==> src/rtl/opr_phase_sequencer.sv <==
// rtl/opr_phase_sequencer.sv - per-phase ck/stb timing sequencer for the instruction decoders
// Moore FSM: every output decodes from the state, phase counter and fault registers.
module opr_phase_sequencer #(
  parameter int NPHASE = 6
) (
  input  logic              clk,
  input  logic              reset,
  input  logic              run,
  input  logic              step,
  input  logic              done,
  output logic [NPHASE-1:0] ck,
  output logic [NPHASE-1:0] stb,
  output logic              instr_start,
  output logic              busy,
  output logic              fault,
  output logic [3:0]        phase
);

  typedef enum logic [2:0] {
    S_IDLE,
    S_START,
    S_PA,
    S_PB,
    S_GAP
  } state_t;

  localparam logic [3:0] LAST_PHASE = 4'(NPHASE);

  state_t     state;
  state_t     state_nx;
  logic [3:0] cnt;
  logic [3:0] cnt_nx;
  logic       fault_q;
  logic       fault_nx;
  logic       in_phase;

  always_ff @(posedge clk or posedge reset) begin
    if (reset) begin
      state   <= S_IDLE;
      cnt     <= 4'd0;
      fault_q <= 1'b0;
    end else begin
      state   <= state_nx;
      cnt     <= cnt_nx;
      fault_q <= fault_nx;
    end
  end

  always_comb begin
    state_nx = state;
    cnt_nx   = cnt;
    fault_nx = fault_q;
    case (state)
      S_IDLE: begin
        cnt_nx = 4'd0;
        if (run || step) begin
          state_nx = S_START;
        end
      end
      S_START: begin
        fault_nx = 1'b0;
        cnt_nx   = 4'd1;
        state_nx = S_PA;
      end
      S_PA: begin
        // done ends the instruction before this phase's write strobe fires
        if (done) begin
          state_nx = S_GAP;
        end else begin
          state_nx = S_PB;
        end
      end
      S_PB: begin
        if (cnt == LAST_PHASE) begin
          fault_nx = 1'b1;
          cnt_nx   = 4'd0;
          state_nx = S_IDLE;
        end else begin
          cnt_nx   = cnt + 4'd1;
          state_nx = S_PA;
        end
      end
      S_GAP: begin
        cnt_nx = 4'd0;
        if (run) begin
          state_nx = S_START;
        end else begin
          state_nx = S_IDLE;
        end
      end
      default: begin
        cnt_nx   = 4'd0;
        state_nx = S_IDLE;
      end
    endcase
  end

  assign in_phase = (state == S_PA) || (state == S_PB);

  // ck stays high through PB so operand data is stable while stb fires
  always_comb begin
    ck  = '0;
    stb = '0;
    for (int i = 0; i < NPHASE; i++) begin
      if (in_phase && (cnt == 4'(i + 1))) begin
        ck[i]  = 1'b1;
        stb[i] = (state == S_PB);
      end
    end
  end

  assign instr_start = (state == S_START);
  assign busy        = (state != S_IDLE);
  assign fault       = fault_q;
  assign phase       = in_phase ? cnt : 4'd0;

endmodule

==> config.mk <==
export PLATFORM = asap7
export DESIGN_NAME = opr_phase_sequencer
export DESIGN_NICKNAME = d
export VERILOG_FILES = /design/src/rtl/opr_phase_sequencer.sv
export SDC_FILE = /design/constraint.sdc
export NUM_CORES = 1
export LEC_CHECK = 0
export ABC_AREA = 1
export ABC_CLOCK_PERIOD_IN_PS = 283
export BUFFER_PORTS_ARGS = -buffer_cell BUFx4_ASAP7_75t_R
export CAP_MARGIN = 20
export CORE_ASPECT_RATIO = 0.75
export CORE_MARGIN = 2.5
export CORE_UTILIZATION = 24
export CORNER = BC
export DETAILED_ROUTE_END_ITERATION = 8
export PLACE_DENSITY = 0.48
export SLEW_MARGIN = 20
export SYNTH_ARGS = -nofsm -noshare
export SYNTH_HDL_FRONTEND = slang
export SYNTH_SLANG_ARGS = --single-unit
==> constraint.sdc <==
# times in ps, capacitances in fF
create_clock -name clk -period 283 [get_ports clk]
set_input_delay 42.45 -clock clk [delete_from_list [all_inputs] [get_ports clk]]
set_output_delay 42.45 -clock clk [all_outputs]
set_load 5 [all_outputs]
Yosys cells after proc, flatten, opt, wreduce, memory -nomap -nowiden
Index checks and enable logic that the tools add are counted.

Register bits: 8. Input bits: 5. Output and inout port bits: 19. Word-level logic and storage cells: 50.

Add/subtract/negate cells: 1. Equality and inequality tests: 12. Muxes and demuxes: 22. Reductions and logical operators: 12.

Operator list (number): case mux 3 bit (5 select lines) (1); two-way mux 1 bit (14); == test 4 x 3 -> 1 bit, second input constant (3); case mux 4 bit (3 select lines) (1); == test 4 x 2 -> 1 bit, second input constant (2); two-way mux 4 bit (2); == test 3 x 2 -> 1 bit, second input constant (2); logical AND 1 bit (6); two-way mux 3 bit (2); adder 4 x 1 -> 4 bit, second input constant (1); == test 4 x 1 -> 1 bit, second input constant (1); == test 3 x 1 -> 1 bit, second input constant (1); == test 3 bit, second input constant (1); zero test 3 bit (1); nonzero test 3 bit (1); logical OR 1 bit (2); two-way mux 2 bit (1); inequality test 2 x 1 -> 1 bit, second input constant (1); inequality test 2 bit, second input constant (1); case mux 1 bit (2 select lines) (1); AND reduction 2 bit (1); nonzero test 2 bit (1).

Depth between registers and ports, before layout
Gate-level depths: netlist of the first run.

Depth in word-level cells: 4. Mapped depth: 6. Mapped depth without buffers: 6.

Worst setup path before layout of the first run
No wires, ideal clock.

Path type: register to output. Start point: register state[2]. End point: output stb[0]. Arrival time: 142.9 ps. Required time: 240.6 ps. Path slack: 97.6 ps. Cell stages (with the launch flop): 5. Path buffers: 0. Path through: DFFASRHQNx1 INVx5 NOR2x2 AND3x2 AND2x4.

Cells in the longest elaborated chain, start to end: 4. Elaborated cells between the ends (all ways): 5. Those cells by class: 2 x eq/ne; 1 x mux; 2 x reduce/logical.

Ends and longest elaborated chain: start: declaration (RTL line 29) `state_t state;`; start signal: assignment (RTL line 43) `state <= state_nx;`; == test 3 x 2 -> 1 bit (on tied branches) (RTL line 98, 107); logical OR 1 bit (RTL line 98) `assign in_phase = (state == S_PA) || (state == S_PB);`; logical AND 1 bit (RTL line 105) `if (in_phase && (cnt == 4'(i + 1))) begin`; two-way mux 1 bit (*) (RTL line 105); end: declaration (RTL line 12) `output logic [NPHASE-1:0] stb,`.

Every way passes the cells marked *; elsewhere a longest branch is shown, timed or not.

Worst setup path after layout of the first run
Start point: register state[2]. End point: output stb[1].

Same word-level chain as after synthesis.

==> PnR_summary.wiki, run 1 <==
{| class="wikitable"
! Metric !! Value
|-
| Number of gates resized after CTS || 0
|-
| Series of cell instances along the critical path || INVx5 -> NOR2x2 -> AND3x2 -> AND2x4 -> BUFx4
|-
| Delay contributed by the slowest stage of the critical path || ~65 ps
|-
| Clk sinks || 8
|-
| Buffer count from post-CTS setup fixing || 0
|-
| Clock input transition at the sequential cells of the worst setup and hold paths || 14 ps
|-
| Tightest Pin Transition || slightly above 60 ps
|-
| Core Box Area || 37.7 sq um
|-
| Number of hold-repair buffers added at the cts stage || 0
|-
| Worst slack at placement || 84.3 ps
|-
| Synthesized area per cell || approximately 0.13 sq um
|-
| Depth of the CTS H-tree || 1
|-
| Critical path capture point type || output pin
|-
| HPWL after detailed placement || approximately 220 um
|-
| Number of iterations in the first detailed-routing pass || 2
|-
| Endpoints failing hold || 0
|-
| Distinct cell type count after synthesis || 22
|-
| Post-Route Hold Slack || ~29 ps
|-
| Max clock buf depth || 2
|-
| Result of the run || completed
|-
| Number of DRC markers after the initial detailed-route iteration || 1
|-
| Critical path's slowest cell || DFFASRHQNx1_ASAP7_75t_R
|-
| # DRC || 0
|-
| Total congestion overflow || 0
|-
| Setup repair after global routing missed its margin || no
|-
| Fill count || about 180
|-
| Total Die Area || ~130 sq um
|-
| Largest fanout on the critical path || 8
|-
| Data arrival time of the worst path || between 150 and 200 ps
|-
| Number of buffer and inverter stages on the critical path || 2
|-
| CTS Root Buffer Type || BUFx2_ASAP7_75t_R
|-
| Max-slew violation count || 0
|-
| Worst setup path category || reg -> out
|-
| Minimum clock period || around 230 ps
|-
| Final setup skew || between 2 and 2.5 ps
|-
| Final setup viols || 0
|-
| Synthesized netlist cell count || 78
|-
| Instance count on the critical path || 5
|-
| Startpoint of the worst register-to-register path || state[2]$_DFFE_PP0P_
|-
| Initial core utilization || 0.264
|-
| Maximum VDD drop || 4.20 mV
|-
| CTS tree || done
|-
| Signed area change from the synthesized netlist to the final layout || 40.0%
|-
| Cell area after technology mapping || 9.94 sq um
|-
| M4 demand-to-capacity share in global routing || 0.0219
|-
| Number of nets with antenna violations after routing || 0
|-
| Seq/Total Area, Yosys || 0.305
|-
| Most used cells in the layout excluding fill and tap cells || BUFx4_ASAP7_75t_R (23), NAND2x1_ASAP7_75t_R (9), INVx1_ASAP7_75t_R (8), DFFASRHQNx1_ASAP7_75t_R (8), TIEHIx1_ASAP7_75t_R (8)
|-
| Leading cell type in the layout, fill and taps excluded || BUFx4_ASAP7_75t_R
|-
| Max Cap Viol || 0
|-
| Flip-flop and latch count after synthesis || 8
|-
| Global routing usage on M3 || 0.0335
|-
| TritonCTS buffer count || 3
|-
| Count of yosys warnings during synthesis || 1
|-
| Vias in the first global route || 733
|-
| M2 usage in global routing || 0.0562
|-
| Clock network latency to the later pin of the worst-skew pair || ~29 ps
|-
| Startpoint of the most critical setup path || state[2]$_DFFE_PP0P_
|-
| CP top delay family || flip-flops
|-
| Path type of the worst min-delay path || in -> async
|-
| Depth of the most critical reg-to-reg path || 6
|-
| Upper clock frequency limit || roughly 4.4 GHz
|-
| Final core utilization || 0.370
|-
| Power density over the cells || slightly above 20,000 mW/mm^2
|-
| Ratio of routed vias to standard cells || 5.03
|-
| Fin worst setup slack || around 54 ps
|-
| Grt peak-use layer || M2
|-
| Leakage power || about 8.3 nW
|-
| Die W || around 12 um
|-
| Final period utilization || 0.809
|-
| Layout cell share with drive strength beyond 1 || 0.468
|-
| Nets@finish || 118
|-
| Routed wire length || between 200 and 250 um
|-
| Mean routed wirelength per cell || roughly 1.7 um
|-
| Die height || approximately 11 um
|-
| Layout Cells excl Fill || 149
|-
| Number of core rows || 19
|-
| Total Neg Setup Slack || 0 ps
|-
| Total I/O pin count || 24
|-
| GR Util All Layers || 0.0238
|-
| Final GP Congestion || roughly 0.48
|-
| Count of input and output buffers || 23
|-
| Slew Limit Headroom || 0.811
|-
| Startpoint kind of the worst setup timing path || register
|-
| Via count of the routed design || between 700 and 800
|-
| Antenna diode count || 0
|-
| Pin count of the biggest net entering global routing || 9
|-
| First-pass GRT wire length || ~380 um
|-
| WP data required || between 200 and 250 ps
|-
| Number of cells in the design after placement || roughly 150
|}
==> synth_stat cells <==
| master | instances | area share |
|---|---|---|
| AO21x1_ASAP7_75t_R | 1 | 0.0088 |
| AOI21x1_ASAP7_75t_R | 4 | 0.047 |
| NAND2x2_ASAP7_75t_R | 3 | 0.044 |
| TIEHIx1_ASAP7_75t_R | 1 | 0.0044 |
| NOR3x1_ASAP7_75t_R | 1 | 0.016 |
| INVx5_ASAP7_75t_R | 1 | 0.010 |
| XOR2x2_ASAP7_75t_R | 1 | 0.016 |
| OR2x2_ASAP7_75t_R | 2 | 0.018 |
| DFFASRHQNx1_ASAP7_75t_R | 8 | 0.30 |
| OAI22x1_ASAP7_75t_R | 1 | 0.015 |
| NOR2x2_ASAP7_75t_R | 2 | 0.029 |
| AND2x2_ASAP7_75t_R | 3 | 0.026 |
| AND3x2_ASAP7_75t_R | 5 | 0.051 |
| AND3x1_ASAP7_75t_R | 6 | 0.053 |
| OR3x1_ASAP7_75t_R | 1 | 0.0088 |
| NAND3x1_ASAP7_75t_R | 1 | 0.016 |
| INVx4_ASAP7_75t_R | 4 | 0.035 |
| NAND2x1_ASAP7_75t_R | 9 | 0.079 |
| OAI21x1_ASAP7_75t_R | 4 | 0.047 |
| INVx1_ASAP7_75t_R | 8 | 0.035 |
| AND2x4_ASAP7_75t_R | 5 | 0.073 |
| NOR2x1_ASAP7_75t_R | 7 | 0.062 |
==> final cells by class <==
cell class                      instances  area (sq um)  share of cell area
Inverter                               13         0.802              0.0576
Tie cell                                8         0.350              0.0251
Clock buffer                            3         0.219              0.0157
Multi-Input combinational cell         56          6.07               0.436
Timing Repair Buffer                   23          2.35               0.169
Tap cell                               38          1.11              0.0796
Sequential cell                         8          3.03               0.218
==> worst paths after layout <==
kind                                        end  slack, ps
setup / recovery                         stb[1]         54
hold / removal               cnt[1]$_DFFE_PP0N_         29
setup reg to reg           state[1]$_DFFE_PP0P_        127
hold reg to reg               fault$_DFFE_PP0P_         40
max in group asynchronous  state[2]$_DFFE_PP0P_        242
min in group clk           state[2]$_DFFE_PP0P_         40
==> state kept, by name, summed over array words and instances (netlist names) <==
name   flops
cnt        4
state      3
fault      1
==> kinds of logic after synthesis <==
logic type / share of synthesized area
AO/OA/AOI/OAI: 0.117
XOR/XNOR: 0.0161
buffers and inverters: 0.0806
flip-flops: 0.305
other: 0.00440
AND/OR/NAND/NOR: 0.477
==> through the flow <==
stage	power [mW]	instance area (sq um)
after detailed placement	0.258	13.7
after global placement	0.258	13.7
final	0.285	13.9
after global routing	0.299	13.9
after floorplan	0.221	10.2
after CTS	0.289	13.9
==> power by group <==
| part | switching [mW] | internal (mW) | total, mW |
|---|---|---|---|
| registers | 0.0257 | 0.0477 | 0.0734 |
| logic | 0.115 | 0.0656 | 0.181 |
| clock network | 0.0163 | 0.0143 | 0.0306 |
| total | 0.157 | 0.128 | 0.285 |
==> per-layer routing <==
metal	routed length (um)	share of wire
M4	35	0.14
M7	0	0
M2	113	0.46
M5	10	0.041
M3	87	0.35
M6	0	0
Note: power is estimated with default switching activity, not from simulation.
==> run 2: changes to the inputs <==
Settings changed: ABC_AREA 1 to 0, ABC_CLOCK_PERIOD_IN_PS 283 to 190, PLACE_DENSITY 0.48 to 0.5.
Clock period 283 ps to 190 ps, I/O delays scaled along.
==> run 2 against run 1 <==
Compared with the run above:
- setup slack lost 57 ps
- flip-flop and latch count unchanged
- utilization is 2.6 points higher
- first-iteration DRC count rose to 14 times the previous value
- final cell count up 4.0%
- synthesized cell count down 1.3%
- the flow now finishes with violations (setup timing)
- clock skew decreased by 0.89 ps
- global-route usage up 0.16 points
- synthesized area is 5.4% lower
- largest cell class unchanged
==> PnR_summary.wiki, run 2 <==
{| class="wikitable"
! Metric !! Value
|-
| Leakage power || 9.88 nW (was 8.34 nW)
|-
| Largest register by flop count || cnt (unchanged)
|-
| GR Util All Layers || 0.0255 (was 0.0238)
|-
| Final period utilization || 1.02
|-
| TritonCTS buffer count || 3 (unchanged)
|-
| Synthesized netlist cell count || 77 (was 78)
|-
| Total Die Area || 127 sq um (was 131 sq um)
|-
| Pin count of the biggest net entering global routing || 10 (was 9)
|-
| Largest fanout on the critical path || 5 (was 8)
|-
| Sw power || 0.212 mW (was 0.157 mW)
|-
| Clock network latency to the later pin of the worst-skew pair || 28 ps (was 29 ps)
|-
| Proportion of power drawn by the clock network || 0.088 (was 0.107)
|-
| CTS Root Buffer Type || BUFx2_ASAP7_75t_R (unchanged)
|-
| CTS tree || done (unchanged)
|-
| Fraction of post-synthesis cell area in the top cell type by area || 0.322 (was 0.305)
|-
| Path type of the worst min-delay path || in -> async (unchanged)
|-
| Fin worst setup slack || -3.24 ps (was 54.0 ps)
|-
| Sequential group share of total power || 0.194 (was 0.258)
|-
| Core Box Area || 36.8 sq um (was 37.7 sq um)
|-
| Most used cells in the layout excluding fill and tap cells || BUFx6f_ASAP7_75t_R (13), BUFx3_ASAP7_75t_R (13), AND3x1_ASAP7_75t_R (12), BUFx4_ASAP7_75t_R (12) (was BUFx4_ASAP7_75t_R (23), NAND2x1_ASAP7_75t_R (9), INVx1_ASAP7_75t_R (8), DFFASRHQNx1_ASAP7_75t_R (8), TIEHIx1_ASAP7_75t_R (8))
|-
| Layout Cells excl Fill || 155 (was 149)
|-
| Count of input and output buffers || 23 (unchanged)
|-
| Number of core rows || 19 (unchanged)
|-
| Seq/Total Area, Yosys || 0.322 (was 0.305)
|-
| Max-slew violation count || 0 (unchanged)
|-
| Nets@finish || 124 (was 118)
|-
| Final GP Congestion || 0.455 (was 0.479)
|-
| Clock input transition at the sequential cells of the worst setup and hold paths || 12 ps (was 14 ps)
|-
| Most common cell in the synthesized netlist || AND3x1_ASAP7_75t_R (was NAND2x1_ASAP7_75t_R)
|-
| Commonest register cell after synthesis || DFFASRHQNx1_ASAP7_75t_R (unchanged)
|-
| Max clock buf depth || 2 (unchanged)
|-
| Synthesized area per cell || 0.122 sq um (was 0.127 sq um)
|-
| Worst setup path category || reg -> out (unchanged)
|-
| Setup repair after global routing missed its margin || yes (was no)
|-
| Routed wire length || 269 um (was 246 um)
|-
| Number of nets with antenna violations after routing || 0 (unchanged)
|-
| Slew Limit Headroom || 0.822 (was 0.811)
|-
| Layout cell share with drive strength beyond 1 || 0.513 (was 0.468)
|-
| Final total power || 0.486 mW (was 0.285 mW)
|-
| Switching share of power || 0.437 (was 0.552)
|-
| WP data required || 162 ps (was 241 ps)
|-
| Vias in the first global route || 781 (was 733)
|-
| Fill count || 186 (was 181)
|-
| Ratio of routed vias to standard cells || 5.52 (was 5.03)
|-
| Proportion of power drawn by combinational gates || 0.718 (was 0.635)
|-
| Worst slack at placement || 15.1 ps (was 84.3 ps)
|-
| Power density over the cells || 33,300 mW/mm^2 (was 20,500 mW/mm^2)
|-
| Final setup viols || 7 (was 0)
|-
| Number of cells in the design after placement || 144 (was 146)
|-
| Mean routed wirelength per cell || 1.74 um (was 1.65 um)
|-
| Total congestion overflow || 0 (unchanged)
|-
| Violated checks || setup timing
|-
| M4 WL || 22 um (was 35 um)
|-
| Critical path capture point type || output pin (unchanged)
|-
| First-pass GRT wire length || 406 um (was 384 um)
|-
| Final core utilization || 0.396 (was 0.370)
|-
| Result of the run || complete, but fails checks (was completed)
|-
| Routed M2 length || 95 um (was 113 um)
|-
| # DRC || 0 (unchanged)
|-
| Initial core utilization || 0.255 (was 0.264)
|-
| Upper clock frequency limit || 5.17 GHz
|-
| Data arrival time of the worst path || 165 ps (was 187 ps)
|-
| Final setup skew || 1.36 ps (was 2.26 ps)
|-
| Post-placement cell area || 12.9 sq um (was 13.7 sq um)
|-
| Flip-flop and latch count after synthesis || 8 (unchanged)
|-
| HPWL after detailed placement || 219 um (was 216 um)
|-
| Tightest Pin Transition || 57.0 ps (was 60.4 ps)
|-
| Maximum VDD drop || 5.20 mV (was 4.20 mV)
|-
| Share of synthesized registers carrying an async set or reset || 1.00 (unchanged)
|-
| Max FFs per register || 4 (unchanged)
|-
| Startpoint kind of the worst setup timing path || register (unchanged)
|-
| Top post-synthesis cells by count || AND3x1_ASAP7_75t_R (14), AND2x2_ASAP7_75t_R (8), DFFASRHQNx1_ASAP7_75t_R (8) (was NAND2x1_ASAP7_75t_R (9), DFFASRHQNx1_ASAP7_75t_R (8), INVx1_ASAP7_75t_R (8))
|-
| Depth of the CTS H-tree || 1 (unchanged)
|-
| Wire length on M3 || 126 um (was 87 um)
|-
| Minimum clock period || slightly below 200 ps
|-
| Distinct cell type count after synthesis || 24 (was 22)
|-
| Max Cap Viol || 0 (unchanged)
|-
| Via count of the routed design || 856 (was 749)
|-
| Number of iterations in the first detailed-routing pass || 2 (unchanged)
|-
| Die W || 12.2 um (was 12.4 um)
|-
| Area leader, netlist || DFFASRHQNx1_ASAP7_75t_R (unchanged)
|-
| Number of DRC markers after the initial detailed-route iteration || 14 (was 1)
|-
| Final Instance Area || 14.6 sq um (was 13.9 sq um)
|-
| Dominant cells by area after synthesis || DFFASRHQNx1_ASAP7_75t_R (32%), AND3x1_ASAP7_75t_R (13%), AND4x1_ASAP7_75t_R (7.6%), AND2x2_ASAP7_75t_R (7.4%), BUFx6f_ASAP7_75t_R (6.2%) (was DFFASRHQNx1_ASAP7_75t_R (30%), NAND2x1_ASAP7_75t_R (7.9%), AND2x4_ASAP7_75t_R (7.3%), NOR2x1_ASAP7_75t_R (6.2%), AND3x1_ASAP7_75t_R (5.3%))
|-
| Cell area after technology mapping || 9.40 sq um (was 9.94 sq um)
|-
| Total I/O pin count || 24 (unchanged)
|-
| Die height || 10.4 um (was 10.6 um)
|-
| Antenna diode count || 0 (unchanged)
|-
| Count of yosys warnings during synthesis || 1 (unchanged)
|-
| Signed area change from the synthesized netlist to the final layout || 55.0% (was 40.0%)
|-
| Endpoints failing hold || 0 (unchanged)
|-
| Clk sinks || 8 (unchanged)
|-
| Internal power || 0.274 mW (was 0.128 mW)
|}
[run 2: critical path, stage by stage, from the launching register on]
cell	delay, ps
DFFASRHQNx1_ASAP7_75t_R	48
INVx3_ASAP7_75t_R	13
AND3x4_ASAP7_75t_R	22
AND2x4_ASAP7_75t_R	15
AND4x1_ASAP7_75t_R	22
BUFx6f_ASAP7_75t_R	15
[run 2: per-layer routing]
metal	track usage	vias to the layer above	share of wire
M1	-	334	-
M2	0.0490	460	0.35
M3	0.0461	43	0.47
M4	0.0125	19	0.082
M5	0.0181	0	0.089
M6	0	0	0
M7	0	-	0
[run 2: kinds of logic after synthesis]
| kind of cell | Yosys count | share of synthesized area |
|---|---|---|
| AO/OA/AOI/OAI | 8 | 0.0992 |
| XOR/XNOR | 1 | 0.0171 |
| buffers and inverters | 18 | 0.155 |
| flip-flops | 8 | 0.322 |
| other | 1 | 0.00465 |
| AND/OR/NAND/NOR | 41 | 0.402 |
[run 2: area by class of cell]
| type | instances | area [sq um] | area share |
|---|---|---|---|
| clock buffer | 3 | 0.219 | 0.0150 |
| inverter | 10 | 0.554 | 0.0380 |
| multi-input combinational | 50 | 5.06 | 0.347 |
| sequential | 8 | 3.03 | 0.208 |
| tap | 38 | 1.11 | 0.0760 |
| tie | 8 | 0.350 | 0.0240 |
| timing repair buffer | 38 | 4.26 | 0.292 |
[run 2: power by group through the flow]
stage	logic (mW)	registers, mW	clock network, mW
after floorplan	0.238	0.0872	0
after global placement	0.287	0.101	0
after detailed placement	0.287	0.102	0
after CTS	0.338	0.0947	0.0439
after global routing	0.364	0.0953	0.0466
final	0.349	0.0941	0.0429
[run 2: worst paths after layout]
| check | startpoint | slack [ps] | to | cells after the start |
|---|---|---|---|---|
| worst min-delay path | reset | 16 | fault$_DFFE_PP0P_ | 2 |
| min in group clk | done | 17 | state[2]$_DFFE_PP0P_ | 2 |
| worst max register to register | cnt[3]$_DFFE_PP0N_ | 31 | state[1]$_DFFE_PP0P_ | 4 |
| max in group asynchronous | reset | 163 | cnt[3]$_DFFE_PP0N_ | 2 |
| worst min register to register | fault$_DFFE_PP0P_ | 40 | fault$_DFFE_PP0P_ | 1 |
| worst max-delay path | state[1]$_DFFE_PP0P_ | -3 | stb[3] | 5 |
[run 2: metrics by stage]
step	setup TNS, ps	hold slack (ps)
after detailed placement	0	39.8
final	-8.67	16.0
after global routing	-58.2	15.5
after CTS	-12.5	16.1
after floorplan	0	25.8
after global placement	0	39.5
[run 2: what timing repair did]
action	4_1_cts	5_1_grt
hold buffers	0	0
pin swaps	6	2
gates resized for setup	23	5
setup endpoints to repair	12	12
hold endpoints to repair	0	0
setup buffers	5	3
==> run 3: changes to the inputs <==
Settings changed: ABC_AREA 0 to 1, ABC_CLOCK_PERIOD_IN_PS 190 to 185, PLACE_DENSITY 0.5 to 0.48.
Clock period 190 ps to 185 ps, I/O delays scaled along.
==> run 3 against run 2 <==
Compared with the run above:
- the flow still finishes with violations (setup timing)
- total power grew 19%
- utilization rose by 6.0 points
- largest power group unchanged
- wire length grew 7.1%
- flip-flop and latch count unchanged
- final cell count up 14%
- via count increased by 2.2%
- first-iteration DRC count shrank 71%
- clock skew rose by 0.053 ps
- clock power rose by 3%
- clock-buffer cell count stayed put
- die area up 3.2%
==> PnR_summary.wiki, run 3 (synthesis gave the netlist of run 1 again) <==
{| class="wikitable"
! Metric !! Value
|-
| Result of the run || complete, but fails checks (unchanged)
|-
| Violated checks || setup timing (unchanged)
|-
| GR Util All Layers || 0.0260 (was 0.0255)
|-
| Total I/O pin count || 24 (unchanged)
|-
| Clock network latency to the later pin of the worst-skew pair || 28 ps (about the same)
|-
| Fin worst setup slack || -4.69 ps (was -3.24 ps)
|-
| Maximum VDD drop || 8.18 mV (was 5.20 mV)
|-
| HPWL after detailed placement || 223 um (was 219 um)
|-
| Largest fanout on the critical path || 3 (was 5)
|-
| Internal power || 0.298 mW (was 0.274 mW)
|-
| Signed area change from the synthesized netlist to the final layout || 72.7% (was 55.0%)
|-
| Sw power || 0.280 mW (was 0.212 mW)
|-
| Count of input and output buffers || 23 (unchanged)
|-
| # DRC || 0 (unchanged)
|-
| TritonCTS buffer count || 3 (unchanged)
|-
| Leakage power || 12.3 nW (was 9.88 nW)
|-
| Mean routed wirelength per cell || 1.64 um (was 1.74 um)
|-
| Upper clock frequency limit || 5.27 GHz
|-
| Final period utilization || 1.03
|-
| Die height || 10.6 um (was 10.4 um)
|-
| Power density over the cells || 33,600 mW/mm^2 (was 33,300 mW/mm^2)
|-
| Final setup viols || 7 (unchanged)
|-
| Number of core rows || 19 (unchanged)
|-
| Final setup skew || 1.42 ps (was 1.36 ps)
|-
| Pin count of the biggest net entering global routing || 9 (was 10)
|-
| Worst slack at placement || 9.89 ps (was 15.1 ps)
|-
| Critical path capture point type || output pin (unchanged)
|-
| Endpoints failing hold || 0 (unchanged)
|-
| Die W || 12.4 um (was 12.2 um)
|-
| WP data required || 157 ps (was 162 ps)
|-
| Depth of the CTS H-tree || 1 (unchanged)
|-
| Proportion of power drawn by combinational gates || 0.756 (was 0.718)
|-
| Number of hold-repair buffers added at the cts stage || 0 (unchanged)
|-
| Initial core utilization || 0.264 (was 0.255)
|-
| CTS tree || done (unchanged)
|-
| Leading cell type in the layout, fill and taps excluded || BUFx3_ASAP7_75t_R
|-
| Number of nets with antenna violations after routing || 0 (unchanged)
|-
| Max FFs per register || 4 (unchanged)
|-
| Tightest Pin Transition || 50.7 ps (was 57.0 ps)
|-
| Max-slew violation count || 0 (unchanged)
|-
| CTS Root Buffer Type || BUFx2_ASAP7_75t_R (unchanged)
|-
| Switching share of power || 0.484 (was 0.437)
|-
| Minimum clock period || between 150 and 200 ps
|-
| Number of iterations in the first detailed-routing pass || 2 (unchanged)
|-
| Post-placement cell area || 14.1 sq um (was 12.9 sq um)
|-
| Max Cap Viol || 0 (unchanged)
|-
| First-pass GRT wire length || 424 um (was 406 um)
|-
| Core Box Area || 37.7 sq um (was 36.8 sq um)
|-
| Final GP Congestion || 0.473 (was 0.455)
|-
| Number of DRC markers after the initial detailed-route iteration || 4 (was 14)
|-
| Clock input transition at the sequential cells of the worst setup and hold paths || 12 ps (about the same)
|-
| Total Die Area || 131 sq um (was 127 sq um)
|-
| Setup repair after global routing missed its margin || yes (unchanged)
|-
| Data arrival time of the worst path || 162 ps (was 165 ps)
|-
| Antenna diode count || 0 (unchanged)
|-
| Clk sinks || 8 (unchanged)
|-
| Post-Route Hold Slack || 14.8 ps (was 16.0 ps)
|-
| Largest register by flop count || cnt (unchanged)
|-
| Ratio of routed vias to standard cells || 4.97 (was 5.52)
|-
| Vias in the first global route || 839 (was 781)
|-
| Max clock buf depth || 2 (unchanged)
|-
| Worst setup path category || reg -> out (unchanged)
|-
| Routed wire length || 288 um (was 269 um)
|-
| Layout cell share with drive strength beyond 1 || 0.594 (was 0.513)
|-
| Path type of the worst min-delay path || in -> async (unchanged)
|-
| Final Instance Area || 17.2 sq um (was 14.6 sq um)
|-
| Total congestion overflow || 0 (unchanged)
|-
| Slew Limit Headroom || 0.841 (was 0.822)
|-
| Most used cells in the layout excluding fill and tap cells || BUFx3_ASAP7_75t_R (26), BUFx4_ASAP7_75t_R (14), NAND2x1_ASAP7_75t_R (9) (was BUFx6f_ASAP7_75t_R (13), BUFx3_ASAP7_75t_R (13), AND3x1_ASAP7_75t_R (12), BUFx4_ASAP7_75t_R (12))
|-
| Proportion of power drawn by the clock network || 0.076 (was 0.088)
|-
| Sequential group share of total power || 0.168 (was 0.194)
|-
| Via count of the routed design || 875 (was 856)
|-
| Nets@finish || 145 (was 124)
|-
| Startpoint kind of the worst setup timing path || register (unchanged)
|}
[run 3: power groups by stage]
stage	Clock, mW	Sequential (mW)	Combinational, mW
2_1_floorplan	0	0.111	0.227
3_3_place_gp	0	0.108	0.299
3_5_place_dp	0	0.108	0.299
4_1_cts	0.0452	0.0961	0.409
5_1_grt	0.0473	0.0978	0.454
6_report	0.0440	0.0969	0.437
[run 3: path summary, 6_finish.rpt]
check	cells past startpoint	from	slack [ps]	to
min reg2reg	1	fault$_DFFE_PP0P_	40	fault$_DFFE_PP0P_
min	2	reset	15	fault$_DFFE_PP0P_
max in group asynchronous	2	reset	160	state[1]$_DFFE_PP0P_
max reg2reg	8	cnt[0]$_DFFE_PP0N_	24	state[1]$_DFFE_PP0P_
min in group clk	3	done	25	state[2]$_DFFE_PP0P_
max	5	cnt[1]$_DFFE_PP0N_	-5	stb[5]
[run 3: metal layers]
layer  routed length (um)  up-vias  global-route usage  share of wire
M1                      -      357                   -              -
M2                    125      461              0.0613           0.43
M3                    123       47              0.0414           0.43
M4                     30       10              0.0148           0.10
M5                      9        0              0.0110          0.031
M6                      0        0                   0              0
M7                      0        -                   0              0
[run 3: area by class of cell]
type	count	area, sq um
Tie cell	8	0.350
Tap cell	38	1.11
Sequential cell	8	3.03
Clock buffer	3	0.219
Inverter	13	0.816
Fill cell	195	20.5
Multi-Input combinational cell	56	6.55
Timing Repair Buffer	50	5.10
[run 3: through the flow]
| stage | TNS, ps | std cells | utilization | power (mW) |
|---|---|---|---|---|
| 3_3_place_gp | 0 | 151 | 0.375 | 0.406 |
| 3_5_place_dp | 0 | 151 | 0.375 | 0.407 |
| 5_1_grt | -78.8 | 176 | 0.456 | 0.599 |
| 4_1_cts | -15.7 | 171 | 0.438 | 0.550 |
| 2_1_floorplan | 0 | 85 | - | 0.338 |
| 6_report | -19.5 | 176 | 0.456 | 0.578 |
[run 3: worst max-delay path, cell delays in order (launching register included)]
cell and delay (ps):
DFFASRHQNx1_ASAP7_75t_R 50, BUFx3_ASAP7_75t_R 22, NOR2x2_ASAP7_75t_R 10, AND3x2_ASAP7_75t_R 23
AND2x4_ASAP7_75t_R 14, BUFx6f_ASAP7_75t_R 13
[run 3: what timing repair did]
action | in CTS | in global routing
pin swaps | 4 | 3
resized for setup | 16 | 7
setup endpoints to repair | 17 | 17
setup buffers | 17 | 5
